===== src/rtl/lsu_split_ctrl.sv =====
// lsu_split_ctrl: load/store unit between the single-cycle core and data memory.
// One outstanding access on a req/gnt/rvalid handshake with variable latency,
// sign/zero-extended load return and a per-beat response timeout.
// Optional feature macro: LSU_MISALIGN_EN. When it is defined, misaligned H/W
// accesses that cross a word boundary are split into two memory beats.
// When it is undefined, such accesses fault without touching memory.
module lsu_split_ctrl #(
  parameter int ADDR_W      = 32,
  parameter int TIMEOUT_CYC = 16
) (
  input  logic              clk_i,
  input  logic              rst_i,
  input  logic              lsu_req_i,
  input  logic              lsu_we_i,
  input  logic [2:0]        lsu_size_i,
  input  logic [ADDR_W-1:0] lsu_adr_i,
  input  logic [31:0]       lsu_data_i,
  output logic              lsu_stall_req_o,
  output logic [31:0]       lsu_data_o,
  output logic              lsu_err_o,
  output logic              data_req_o,
  output logic              data_we_o,
  output logic [3:0]        data_be_o,
  output logic [ADDR_W-1:0] data_adr_o,
  output logic [31:0]       data_wdata_o,
  input  logic              data_gnt_i,
  input  logic              data_rvalid_i,
  input  logic [31:0]       data_rdata_i
);

  typedef enum logic [2:0] {
    S_IDLE = 3'd0,
    S_REQ0 = 3'd1,
    S_RSP0 = 3'd2,
    S_REQ1 = 3'd3,
    S_RSP1 = 3'd4,
    S_DONE = 3'd5
  } state_e;

  localparam int                CNT_W     = $clog2(TIMEOUT_CYC + 2);
  localparam int                TO_LAST_I = (TIMEOUT_CYC > 0) ? (TIMEOUT_CYC - 1) : 0;
  localparam logic [CNT_W-1:0]  TO_LAST   = CNT_W'(TO_LAST_I);
  localparam logic [CNT_W-1:0]  CNT_ONE   = CNT_W'(1);
  localparam logic [ADDR_W-1:0] WORD_STEP = ADDR_W'(4);
  localparam bit                TO_EN     = (TIMEOUT_CYC > 0);

  // Legal funct3 sizes: B, H, W, BU, HU.
  function automatic logic size_legal(input logic [2:0] size);
    case (size)
      3'b000, 3'b001, 3'b010, 3'b100, 3'b101: size_legal = 1'b1;
      default:                                size_legal = 1'b0;
    endcase
  endfunction

  // Sign- or zero-extend the low byte/half of an extracted load word.
  function automatic logic [31:0] load_ext(input logic [2:0] size, input logic [31:0] w);
    case (size)
      3'b000:  load_ext = {{24{w[7]}}, w[7:0]};
      3'b001:  load_ext = {{16{w[15]}}, w[15:0]};
      3'b100:  load_ext = {24'h000000, w[7:0]};
      3'b101:  load_ext = {16'h0000, w[15:0]};
      default: load_ext = w;
    endcase
  endfunction

  state_e            state_q, state_d;
  logic [CNT_W-1:0]  cnt_q, cnt_d;
  logic [ADDR_W-1:0] acc_adr_q, acc_adr_d;
  logic [2:0]        acc_size_q, acc_size_d;
  logic              acc_we_q, acc_we_d;
  logic [31:0]       acc_data_q, acc_data_d;
  logic [31:0]       rdata0_q, rdata0_d;
  logic              discard_q, discard_d;
  logic [31:0]       data_out_q, data_out_d;
  logic              err_out_q, err_out_d;

  logic [ADDR_W-1:0] src_adr_s;
  logic [2:0]        src_size_s;
  logic              src_we_s;
  logic [31:0]       src_data_s;
  logic [1:0]        off_s;
  logic              is_h_s, is_w_s;
  logic              split_s, misalign_bad_s, access_ok_s;
  logic [3:0]        mask_s;
  logic [7:0]        be8_s;
  logic [63:0]       wd64_s;
  logic              beat1_s;
  logic [ADDR_W-1:0] word_adr_s;
  logic [31:0]       ld_lo_s;
  logic [23:0]       ld_hi_s;
  logic [31:0]       ld_word_s;
  logic              issue_s;
  logic              discard_now_s;
  logic              to_hit_s;

  // In IDLE the access is decoded straight from the core; afterwards from the captured copy,
  // so memory outputs stay stable even if the core withdraws the request.
  always_comb begin
    if (state_q == S_IDLE) begin
      src_adr_s  = lsu_adr_i;
      src_size_s = lsu_size_i;
      src_we_s   = lsu_we_i;
      src_data_s = lsu_data_i;
    end else begin
      src_adr_s  = acc_adr_q;
      src_size_s = acc_size_q;
      src_we_s   = acc_we_q;
      src_data_s = acc_data_q;
    end
  end

  // Decode size/offset into legality, split need, lane masks and lane-aligned write data.
  always_comb begin
    off_s  = src_adr_s[1:0];
    is_h_s = (src_size_s[1:0] == 2'b01);
    is_w_s = (src_size_s == 3'b010);
`ifdef LSU_MISALIGN_EN
    split_s        = (is_h_s && (off_s == 2'd3)) || (is_w_s && (off_s != 2'd0));
    misalign_bad_s = 1'b0;
`else
    split_s        = 1'b0;
    misalign_bad_s = (is_h_s && off_s[0]) || (is_w_s && (off_s != 2'd0));
`endif
    access_ok_s = size_legal(src_size_s) && !misalign_bad_s;
    if (is_w_s) begin
      mask_s = 4'b1111;
    end else if (is_h_s) begin
      mask_s = 4'b0011;
    end else begin
      mask_s = 4'b0001;
    end
    be8_s      = {4'b0000, mask_s} << off_s;
    wd64_s     = {32'h0000_0000, src_data_s} << {off_s, 3'b000};
    beat1_s    = (state_q == S_REQ1) || (state_q == S_RSP1);
    word_adr_s = {src_adr_s[ADDR_W-1:2], 2'b00};
  end

  // Memory request and its payload; everything reads as zero while no request is raised.
  always_comb begin
    issue_s    = (state_q == S_IDLE) && lsu_req_i && access_ok_s;
    data_req_o = !rst_i && (issue_s || (state_q == S_REQ0) || (state_q == S_REQ1));
    if (data_req_o) begin
      data_we_o    = src_we_s;
      data_be_o    = beat1_s ? be8_s[7:4] : be8_s[3:0];
      data_adr_o   = beat1_s ? (word_adr_s + WORD_STEP) : word_adr_s;
      data_wdata_o = beat1_s ? wd64_s[63:32] : wd64_s[31:0];
    end else begin
      data_we_o    = 1'b0;
      data_be_o    = 4'b0000;
      data_adr_o   = '0;
      data_wdata_o = 32'h0000_0000;
    end
  end

  // Reassemble the load word: beat 0 alone, or beat-0 upper lanes joined with beat-1 lower lanes.
  always_comb begin
    if (beat1_s) begin
      ld_lo_s = rdata0_q;
      ld_hi_s = data_rdata_i[23:0];
    end else begin
      ld_lo_s = data_rdata_i;
      ld_hi_s = 24'h000000;
    end
    case (off_s)
      2'd0:    ld_word_s = ld_lo_s;
      2'd1:    ld_word_s = {ld_hi_s[7:0],  ld_lo_s[31:8]};
      2'd2:    ld_word_s = {ld_hi_s[15:0], ld_lo_s[31:16]};
      2'd3:    ld_word_s = {ld_hi_s[23:0], ld_lo_s[31:24]};
      default: ld_word_s = ld_lo_s;
    endcase
  end

  // Stall the core until the DONE cycle; never while reset is held.
  always_comb begin
    lsu_stall_req_o = !rst_i && lsu_req_i && (state_q != S_DONE);
    lsu_data_o      = data_out_q;
    lsu_err_o       = err_out_q;
  end

  // Access sequencing: next state, timeout counting, capture of access and read data.
  always_comb begin
    state_d    = state_q;
    cnt_d      = cnt_q;
    acc_adr_d  = acc_adr_q;
    acc_size_d = acc_size_q;
    acc_we_d   = acc_we_q;
    acc_data_d = acc_data_q;
    rdata0_d   = rdata0_q;
    discard_d  = discard_q;
    data_out_d = 32'h0000_0000;
    err_out_d  = 1'b0;
    discard_now_s = discard_q || !lsu_req_i;
    to_hit_s      = TO_EN && (cnt_q == TO_LAST);
    case (state_q)
      S_IDLE: begin
        if (lsu_req_i) begin
          if (!access_ok_s) begin
            state_d   = S_DONE;
            err_out_d = 1'b1;
          end else begin
            acc_adr_d  = lsu_adr_i;
            acc_size_d = lsu_size_i;
            acc_we_d   = lsu_we_i;
            acc_data_d = lsu_data_i;
            rdata0_d   = 32'h0000_0000;
            discard_d  = 1'b0;
            cnt_d      = '0;
            state_d    = data_gnt_i ? S_RSP0 : S_REQ0;
          end
        end else begin
          state_d = S_IDLE;
        end
      end
      S_REQ0, S_REQ1: begin
        discard_d = discard_now_s;
        if (data_gnt_i) begin
          state_d = (state_q == S_REQ0) ? S_RSP0 : S_RSP1;
          cnt_d   = '0;
        end else if (to_hit_s) begin
          state_d   = discard_now_s ? S_IDLE : S_DONE;
          err_out_d = !discard_now_s;
        end else begin
          cnt_d = cnt_q + CNT_ONE;
        end
      end
      S_RSP0, S_RSP1: begin
        discard_d = discard_now_s;
        if (data_rvalid_i) begin
          if (discard_now_s) begin
            state_d = S_IDLE;
          end else if ((state_q == S_RSP0) && split_s) begin
            state_d  = S_REQ1;
            rdata0_d = data_rdata_i;
            cnt_d    = '0;
          end else begin
            state_d    = S_DONE;
            data_out_d = acc_we_q ? 32'h0000_0000 : load_ext(acc_size_q, ld_word_s);
          end
        end else if (to_hit_s) begin
          state_d   = discard_now_s ? S_IDLE : S_DONE;
          err_out_d = !discard_now_s;
        end else begin
          cnt_d = cnt_q + CNT_ONE;
        end
      end
      S_DONE: begin
        state_d = S_IDLE;
      end
      default: begin
        state_d = S_IDLE;
      end
    endcase
  end

  // State and result registers; reset aborts any access immediately.
  always_ff @(posedge clk_i or posedge rst_i) begin
    if (rst_i) begin
      state_q    <= S_IDLE;
      cnt_q      <= '0;
      acc_adr_q  <= '0;
      acc_size_q <= 3'b000;
      acc_we_q   <= 1'b0;
      acc_data_q <= 32'h0000_0000;
      rdata0_q   <= 32'h0000_0000;
      discard_q  <= 1'b0;
      data_out_q <= 32'h0000_0000;
      err_out_q  <= 1'b0;
    end else begin
      state_q    <= state_d;
      cnt_q      <= cnt_d;
      acc_adr_q  <= acc_adr_d;
      acc_size_q <= acc_size_d;
      acc_we_q   <= acc_we_d;
      acc_data_q <= acc_data_d;
      rdata0_q   <= rdata0_d;
      discard_q  <= discard_d;
      data_out_q <= data_out_d;
      err_out_q  <= err_out_d;
    end
  end

endmodule


===== config.mk =====
export PLATFORM = ihp-sg13g2
export DESIGN_NAME = lsu_split_ctrl
export DESIGN_NICKNAME = d
export VERILOG_FILES = /design/src/rtl/lsu_split_ctrl.sv
export SDC_FILE = /design/constraint.sdc
export NUM_CORES = 1
export LEC_CHECK = 0
export ABC_AREA = 1
export BUFFER_PORTS_ARGS = -buffer_cell sg13g2_buf_2
export CAP_MARGIN = 10
export CORE_MARGIN = 25
export CORE_UTILIZATION = 50
export DETAILED_ROUTE_END_ITERATION = 12
export GPL_ROUTABILITY_DRIVEN = 1
export PLACE_DENSITY = 0.82
export SETUP_SLACK_MARGIN = 0.4
export SYNTH_ARGS = -nofsm -noshare
export SYNTH_HDL_FRONTEND = slang
export SYNTH_SLANG_ARGS = --single-unit

===== constraint.sdc =====
create_clock -name clk_i -period 3 [get_ports clk_i]
set_input_delay 0 -clock clk_i [delete_from_list [all_inputs] [get_ports clk_i]]
set_output_delay 0 -clock clk_i [all_outputs]
set_load 0.01 [all_outputs]

# Yosys cells after proc, flatten, opt, wreduce, memory -nomap -nowiden
# Index checks and enable logic that the tools add are counted.
# classes
add_sub_neg	2
muxes	46
shift	2
div_mod_pow	0
n_reduce_logical	31
bitwise_logic	0
n_eq_ne	20
order_cmp	0
mul	0
# op_table
op	count
$mux W32	11
$pmux W32 S4	2
$shl A32 B5 Y64	1
$add A32 B3 Y32 const B	1
$mux W5	5
$mux W24	1
$mux W3	8
$eq A3 B3 Y1 const B	5
$pmux W5 S3	1
$mux W4	3
$mux W1	10
$eq A3 B1 Y1 const B	3
$eq A3 B2 Y1 const B	3
$logic_not A3 Y1	3
$pmux W3 S3	1
$logic_and A1 B1 Y1	8
$shl A4 B2 Y8	1
$ne A2 B2 Y1 const B	3
$reduce_and A3 Y1	2
$add A5 B1 Y5 const B	1
$eq A5 B4 Y1 const B	1
$logic_or A1 B1 Y1	5
$reduce_or A5 Y1	1
$eq A2 B1 Y1 const B	2
other kinds (12)	19
# word_totals
memories	0
in_bits	105
ram_bits	0
out_inout_bits	104
latch_bits	0
reg_bits	110
rom_bits	0
word_cells	110

# Logic depth before layout (Yosys ltp)
# Gate-level depths: netlist of run 1.
# depth
ltp_word	12
depth_mapped	22
ltp_nobuf	18

# Worst setup path after synthesis of run 1
# OpenSTA, ideal clock, no wires.
# synth_timing
kind	register to output
startpoint	register state_q[1]
endpoint	output data_adr_o[28]
t_required_ns	3.000
t_arrival_ns	2.313
path_stages_with_launch	19
setup_slack_ns	0.687
path_cell_list	dfrbpq_1 buf_8 nor2_2 nand2_2 buf_8 o21ai_1 nand4_1 nor3_2 nand4_1 nor3_2 nand4_1 nor3_2 nand4_1 buf_4 nor3_2 nand2_2 inv_1 nor2b_1 nor3_1
# synth_via
elab_chain_len	12
# synth_rtl
element	line	source
from (decl)	66	state_e state_q, state_d;
from (signal assigned)	269	state_q <= state_d;
parallel branches: the longest is 11 deep, another holds $add A32 B3 Y32	n/a	
$mux W32 (*)	142	if (data_req_o) begin
to (decl)	24	output logic [ADDR_W-1:0] data_adr_o,
# Mark *: on every way between the ends.

# Worst setup path in the final report of run 1
# Same ends and word-level chain as after synthesis.

==> results of run 1 <==
[cell usage after synthesis (all sizes together)]
library cell,count
nor3,33
o21ai,126
a21o,13
nand2,230
and2,3
nand3b,1
dfrbpq,110
nor2,93
inv,124
a22oi,52
mux2,2
nand3,39
nor2b,31
nand4,11
nand2b,41
tielo,1
a21oi,107
buf,74
and3,1
xnor2,2
[state kept, by name, indices dropped and copies added, names as in the netlist]
signal / flops
state_q: 3
lsu_err_o: 1
acc_we_q: 1
acc_data_q: 32
lsu_data_o: 32
acc_adr_q: 32
discard_q: 1
acc_size_q: 3
cnt_q: 5
[power groups by stage]
stage / Combinational (mW) / Clock (mW) / Sequential (mW)
after floorplan: 2.53 / 0 / 2.82
after global placement: 3.42 / 0 / 2.84
after detailed placement: 3.52 / 0 / 2.86
after CTS: 3.88 / 1.23 / 2.84
after global routing: 5.08 / 1.29 / 2.88
final: 4.68 / 1.22 / 2.85
[worst max-delay path, stage by stage (launching register included)]
cell and delay [ns]:
dfrbpq_2 0.20, nor2_2 0.08, nand2_2 0.14, buf_8 0.12, o21ai_1 0.18, nand4_1 0.20, buf_1 0.12, buf_1 0.08
buf_1 0.07, buf_2 0.08, nor3_2 0.11, nand4_1 0.21, nor3_2 0.15, nand4_1 0.19, nor3_2 0.13, nand4_1 0.14
buf_2 0.13, nor3_2 0.14, buf_1 0.12, nand2_2 0.07, inv_2 0.04, nor2b_2 0.03, nor3_2 0.08, buf_2 0.12
[cell type report]
cell class	instances	area share
flip-flops and latches	110	0.274
clock inverters	2	0.000553
tie cells	2	0.000738
inverters	124	0.0359
repair buffers	532	0.293
multi-input cells	785	0.357
clock buffers	17	0.0381
[worst max path at each step]
stage	depth (start not counted)	to	slack, ns	startpoint
2_1_floorplan	18	data_adr_o[28]	0.69	state_q[1]
3_3_place_gp	17	data_adr_o[31]	0.24	state_q[1]
3_5_place_dp	17	data_adr_o[31]	0.12	state_q[1]
4_1_cts	32	data_adr_o[7]	0.33	state_q[1]
5_1_grt	25	data_adr_o[31]	-0.44	state_q[1]
6_report	23	data_adr_o[28]	-0.27	state_q[1]
[routing by layer]
layer   wire [um]  GRT usage  vias up
Metal5         15          0        -
Metal2      21900      0.299     4501
Metal4       4520    0.00935        6
Metal1          -          -     4622
Metal3      17600      0.169      649
[cells by family (layout without fill, tap and decap cells)]
family / Yosys count / count (layout) / share of synthesized area
AOI/OAI and AO/OA: 298 / 298 / 0.212
xor gates and xnor gates: 2 / 2 / 0.00216
buffers and inverters: 198 / 675 / 0.0933
muxes: 2 / 2 / 0.00270
and+or+nand+nor: 483 / 483 / 0.288
DFF: 110 / 110 / 0.401
other: 1 / 2 / 0.000540
[through the flow]
step | setup TNS (ns) | hold slack (ns)
6_report | -2.51 | 0.0313
5_1_grt | -5.47 | 0.00516
4_1_cts | 0 | 0.00943
3_5_place_dp | 0 | 0.184
3_3_place_gp | 0 | 0.175
2_1_floorplan | 0 | 0.0387
[timing repair]
action | CTS | global route
gates resized for setup | 27 | 146
hold buffers | 99 | 1
gates cloned | 0 | 0
pin swaps | 15 | 27
endpoints found under the hold margin | 85 | 1
setup endpoints to repair | 92 | 124
setup buffers | 79 | 33
==> results, run 1 <==
- The reg-to-reg endpoint is acc_adr_q[16].
- The number of max-fanout violations in the final report is 1.
- For the worst flop-to-flop path, the logic depth is 24.
- Power spread over the standard cell area amounts to 445 nW/um^2.
- After detailed routing, the average wire length per cell comes to 28.0 um.
- The shortest clock period the worst path allows after layout is ~3.3 ns.
- Of the total power, registers draw 0.326.
- The floorplan step set the die height to 214 um.
- The area of the mapped netlist is around 13000 um^2.
- The worst hold path begins at data_rdata_i[7].
- The count of endpoints failing hold in the final timing report was 0.
- The final max-slew violation count is 0.
- The clock tree from TritonCTS is built.
- Synthesis produced 1094 cells.
- The worst hold path cell count is 5.
- The part of the total power dissipated in combinational logic is 0.535.
- Data on the critical path is required at its endpoint by approximately 3.0 ns.
- The quantity of I/O buffers inserted on ports is 206.
- The first-pass GRT wire length is 61100 um.
- The path with the worst hold slack has its endpoint at lsu_data_o[7].
- Counting the buffers created by CTS gives 17.
- The clock edge transition at the registers on the reported setup and hold paths is approximately 0.030 ns.
- At the worst endpoint, the arrival time is 3.27 ns.
- Summed over all cells, the static leakage comes to 575 nW.
- For this run, the number of standard cells in the final layout without fillers is around 1600.
- For this run, the number of Yosys warnings is 1.
- Across the routed clock network, the largest skew measured is 0.00925 ns.
- The part of the Yosys area used for sequential elements is 0.401.
- The maximum count of clock buffers along a single path is 2.
- Across the run, the number of max-cap violations was 0.
- The fraction of synthesized cell area taken by the top area cell type is 0.401.
- The number of inserted filler cells in the final layout is roughly 1100.
- The library cells used most frequently in the layout, excluding fill and tap cells, are 246 x buf_2, 217 x nand2_1, 153 x buf_1.
- In the global route stage, overall resource usage came out at 0.116.
- The final count of negative-setup-slack endpoints is 20.
- The number of cells in the design after placement is 1341.
- Relative to the synthesized area, the layout overhead comes to 46.4%.
- Of all cell types, the one taking the most synthesized area is dfrbpq_1.
- The number of global-route vias before repair is 8927.
- The number of standard-cell rows in the floorplan is 42.
- The last weighted congestion value of the routability-driven placer is 0.578.
- The flip-flop and latch count after synthesis is 110.
- The wire-length estimate of the detail-placed layout is about 29000 um.
- The post-place setup slack is between 0.1 and 0.15 ns.
- Setup repair after global routing could not meet its margin everywhere.
- The switching power is 3.27 mW.
- In this run the cell area measured after placement is 15600 um^2.
- The post-route antenna net violation count is 0.
- The number of antenna violations at the first check in global routing was 0.
- The worst register-to-register path begins at state_q[1].
- The number of DRC markers after the initial detailed-route iteration is 901.
- The cell internal power dissipation is ~5.5 mW.
- The multi-input gate area in the final layout is around 7000 um^2.
- The number of antenna diodes is 0.
- The count of unresolved DRC violations after routing is 0.
- The netlist uses 27 different library cells.
- The maximum clock rate is 0.306 GHz.
- The initial core utilization is 0.518.
- The flow ran to the end, but the final reports show violations.
- Of the available clock period, the critical path in the final layout requires 1.09.
- The wire length reported by the detailed router is 44000 um.
- For this design, the sink count on the clock tree is 110.
- The final layout net count is approximately 1700.
- The die extent in x is 214 um.
- Setup slack on the critical path of the routed design comes to -0.266 ns.
- The kind of capture point of the worst setup path is a primary output.
- The clock latency on the worst-skew pair is 0.31 ns.
- Registers take 5390 um^2.
- The floorplan core area is 25900 um^2.
- For flop-to-flop paths, the worst setup slack is roughly 0.32 ns.
- The min-delay analysis places its worst path in the category in -> reg.
- The remaining max-slew budget at the tightest pin is 0.844.
- Using the TritonRoute via totals, the vias-per-cell ratio works out to 6.22.
- The worst setup path is launched from a register.
- The average footprint of a synthesized cell is 12.3 um^2.
- The checks that failed: max-fanout violations, negative setup slack.
- The share of final-layout standard cells stronger than drive strength 1 is 0.235.
- The H-tree generated during clock tree synthesis spans 4 levels.
- For the pin with the worst max-slew slack, the measured transition is 0.392 ns.
- The root buffer cell is buf_8.
- For this design the top-level I/O count stands at 209.
- Sorting the synthesized cells by area gives the leading types as dfrbpq_1 40%, nand2_1 12%, o21ai_1 8.5%, a21oi_1 7.2%, inv_1 5.0%.
- Detailed routing inserted a total of 9778 vias.
- In this run the worst path has a maximum fanout of 5.
- The number of iterations in the first detailed-routing pass is 7.
- The share of total power dissipated in the clock network is 0.140.
- The class of the most critical setup path is reg -> out.
- The total global routing overflow is 0.
- The maximum number of pins on one net before global-route repair is 17.
- The floorplan step defined a die boundary enclosing 45800 um^2.
- Once layout is complete, the utilization of the core stands at 0.759.
- IR analysis of the VDD net gives a maximum drop of slightly above 9 mV.
- The fraction of power spent switching nets is 0.373.
- The power after layout is 8.76 mW.
- For this floorplan the total number of well-tap instances is 0.
- The leading cell type in the layout, fill and taps excluded is buf_2.
- After routing the design area is 19700 um^2.
Note: power is estimated with default switching activity, not from simulation.
==> inputs of run 2 (changes only) <==
--- a/config.mk
+++ b/config.mk
@@ -6,7 +6,7 @@
 export NUM_CORES = 1
 export LEC_CHECK = 0
 export ABC_AREA = 1
-export BUFFER_PORTS_ARGS = -buffer_cell sg13g2_buf_2
+export BUFFER_PORTS_ARGS = -buffer_cell sg13g2_buf_4
 export CAP_MARGIN = 10
 export CORE_MARGIN = 25
 export CORE_UTILIZATION = 50
==> constraint.sdc (replaced) <==
create_clock -name clk_i -period 3.39 [get_ports clk_i]
set_input_delay 0 -clock clk_i [delete_from_list [all_inputs] [get_ports clk_i]]
set_output_delay 0 -clock clk_i [all_outputs]
set_load 0.01 [all_outputs]
==> run 2 against run 1 <==
Effect of this change: the run ends with max-fanout violations unresolved; die area did not move; clock skew grew 0.00086 ns; clock-buffer cell count did not move; largest power group unchanged.
==> results, run 2 (synthesized netlist as in run 1, its figures left out) <==
- The count of endpoints failing hold in the final timing report is 0 (unchanged).
- The most critical setup path has its startpoint at state_q[1].
- The number of top-level design ports is 209 (unchanged).
- The root buffer cell is buf_8.
- The clock network fraction of total power is 0.150 (+0.010).
- The number of vias per cell after detailed routing is 6.07 (-2.5%).
- The floorplan core area is 25900 um^2 (unchanged).
- The final count of negative-setup-slack endpoints is 0 (-100%).
- The critical path launch point type is a register.
- The number of standard-cell rows in the floorplan is 42 (unchanged).
- The clock latency on the worst-skew pair is 0.30 ns (about the same).
- The slew of the pin with the lowest slew margin is 0.448 ns (+0.0567 ns).
- The leakage power summed over all cells is 589 nW (+2.4%).
- The clock edge transition at the registers on the reported setup and hold paths is 0.03 ns (about the same).
- The remaining max-slew budget at the tightest pin is 0.821 (-0.0226).
- The count of unresolved DRC violations after routing is 0 (unchanged).
- The layout overhead on the synthesized area is 43.7%.
- Setup repair after global routing could not meet its margin everywhere.
- The last weighted congestion value of the routability-driven placer was 0.581 (+0.45%).
- Leaving out fill and tap cells, the most frequent cell in the layout is nand2_1.
- The maximum number of pins on one net before global-route repair is 17 (unchanged).
- The number of inserted filler cells in the final layout was 1152 (+7.6%).
- The final layout net count is 1587 (-5.4%).
- The Metal2 routed wirelength after detailed routing is 19900 um (-9.2%).
- The tightest min-delay check is of the in -> reg type.
- The mean routed wirelength per cell is 26.2 um (-6.1%).
- The wire length reported by the detailed router is 38900 um (-12%).
- The fraction of power spent switching nets is 0.366 (-0.00662).
- The number of cells in the design after placement is 1335 (-0.45%).
- The Metal3 wire length is 17000 um (-3.3%).
- The number of cells in the finished layout apart from fillers is 1482 (-5.7%).
- The power density normalized to cell area is 372 nW/um^2 (-16%).
- The overall routing resource usage is 0.110 (-0.00621).
- The register share of total power is 0.351 (+0.025).
- The H-tree depth is 4 (unchanged).
- The arrival time reported for the critical path endpoint came to 2.93 ns (-0.34 ns).
- The number of max-fanout violations in the final report is 1 (unchanged).
- The required arrival time at the worst endpoint came to 3.39 ns (+0.39 ns).
- The number of antenna diodes is 0 (unchanged).
- The post-route antenna net violation count is 0 (unchanged).
- Derived from the worst setup path, the maximum achievable clock frequency is about 0.34 GHz.
- Leaving out fill and tap cells, the most frequent cells in the layout are 224 x nand2_1, 206 x buf_4, 132 x buf_1.
- The Metal4 wirelength from detailed routing is 2060 um (-54%).
- STA classifies the critical path endpoint as a primary output.
- The most critical setup path has its endpoint at data_adr_o[29].
- The slack of the worst reg-to-reg path is 0.59 ns (+0.27 ns).
- The cell internal power dissipation was 4.55 mW (-17%).
- The maximum count of clock buffers along a single path is 2 (unchanged).
- The final max-slew violation count is 0 (unchanged).
- The shortest clock period the worst path allows after layout is 2.93 ns.
- The largest driver fanout on the critical path is 6 (+1).
- The initial core utilization came to 0.518 (unchanged).
- The quantity of I/O buffers inserted on ports was 206 (unchanged).
- The endpoint identified for the worst register-to-register timing path is lsu_data_o[3].
- The number of buffers created by CTS is 17 (unchanged).
- The summed negative setup slack over all endpoints was 0 ns (+2.51 ns).
- The first-pass GRT wire length is 58100 um (-4.9%).
- The flow ran to the end, but the final reports show violations.
- The tap cell count is 0 (unchanged).
- The critical register-to-register path startpoint is state_q[1].
- The final period utilization is 0.863.
- The number of global-route vias before repair is 8574 (-4.0%).
- The maximum resistive drop on vdd was 27.5 mV (+200%).
- The switching power is 2.63 mW (-19%).
- The critical path in this run is classified as reg -> out.
- The die outline area is 45800 um^2 (unchanged).
- The part of the total power dissipated in combinational logic was 0.499 (-0.036).
- The die extent in x came to 214 um (unchanged).
- The placed wire-length estimate after detailed placement is 28900 um (+1.3%).
- The number of iterations in the first detailed-routing pass came to 5 (-2).
- The total global routing overflow is 0 (unchanged).
- The overall die height is 214 um (unchanged).
- The count of maximum capacitance violations is 0 (unchanged).
- The final clock skew was 0.0101 ns (+0.000857 ns).
- The number of DRC markers after the initial detailed-route iteration is 719 (-20%).
- The final reports fail on max-fanout violations.
- The CTS sink count is 110 (unchanged).
- The share of final-layout standard cells stronger than drive strength 1 is 0.174 (-0.0613).
- The routed via count came to 8991 (-8.0%).
- The clock tree from TritonCTS is built.
- The number of antenna violations at the first check in global routing is 0 (unchanged).
- The worst reg-to-reg path cell count was 15 (-38%).
run 2: what timing repair did:
| item | CTS | global route |
|---|---|---|
| resized for setup | 1 | 24 |
| hold endpoints to repair | 82 | 0 |
| cloned | 0 | 0 |
| setup buffers | 5 | 26 |
| setup endpoints to repair | 13 | 66 |
| pin swaps | 4 | 14 |
| hold buffers | 97 | 0 |
run 2: cell type report:
type	instances	area, um^2	area share
clock buffers	17	749	0.0388
clock inverters	2	10.9	0.000564
inverters	124	680	0.0353
multi-input cells	785	6840	0.354
flip-flops and latches	110	5390	0.279
tie cells	2	14.5	0.000752
repair buffers	442	5610	0.291
run 2: stage by stage:
step	util	setup slack, ns	power [mW]	hold WS (ns)	instance area [um^2]
floorplan	-	1.08	4.73	0.0387	13400
global placement	0.642	0.551	5.67	0.177	16600
detailed placement	0.642	0.391	5.76	0.180	16600
CTS	0.734	0.420	7.00	0.00196	19000
global route	0.745	0.237	7.61	0.00275	19300
finish	0.745	0.464	7.18	0.0203	19300
run 2: power groups by stage:
stage	clock network (mW)	registers, mW	logic (mW)
5_1_grt	1.13	2.55	3.92
3_5_place_dp	0	2.53	3.24
4_1_cts	1.08	2.51	3.41
2_1_floorplan	0	2.49	2.24
3_3_place_gp	0	2.52	3.16
6_report	1.08	2.52	3.58
run 2: critical path: stages, from the launching register on:
cell	delay [ns]
dfrbpq_2	0.21
nor2_2	0.10
nand2_2	0.13
buf_8	0.11
o21ai_1	0.12
nand4_1	0.21
nor3_2	0.16
nand4_1	0.18
nor3_2	0.18
nand4_1	0.18
nor3_2	0.18
nand4_1	0.13
buf_2	0.13
nor3_2	0.20
nand2_2	0.10
nor2_2	0.08
nor2b_1	0.05
nor2_2	0.07
buf_4	0.11
run 2: how the worst min path moves through the flow:
stage,slack [ns],cells past startpoint,to,from
3_3_place_gp,0.18,3,acc_we_q,lsu_we_i
6_report,0.02,5,lsu_data_o[30],data_rdata_i[30]
2_1_floorplan,0.04,1,lsu_stall_req_o,rst_i
5_1_grt,0.003,5,lsu_data_o[18],data_rdata_i[2]
4_1_cts,0.002,5,lsu_data_o[18],data_rdata_i[2]
3_5_place_dp,0.18,3,lsu_stall_req_o,rst_i
run 2: per-layer routing:
metal   track usage  vias up  share of wire
Metal5            0        -        0.00026
Metal4      0.00251        6          0.053
Metal3        0.170      402           0.44
Metal1            -     4447              -
Metal2        0.278     4136           0.51
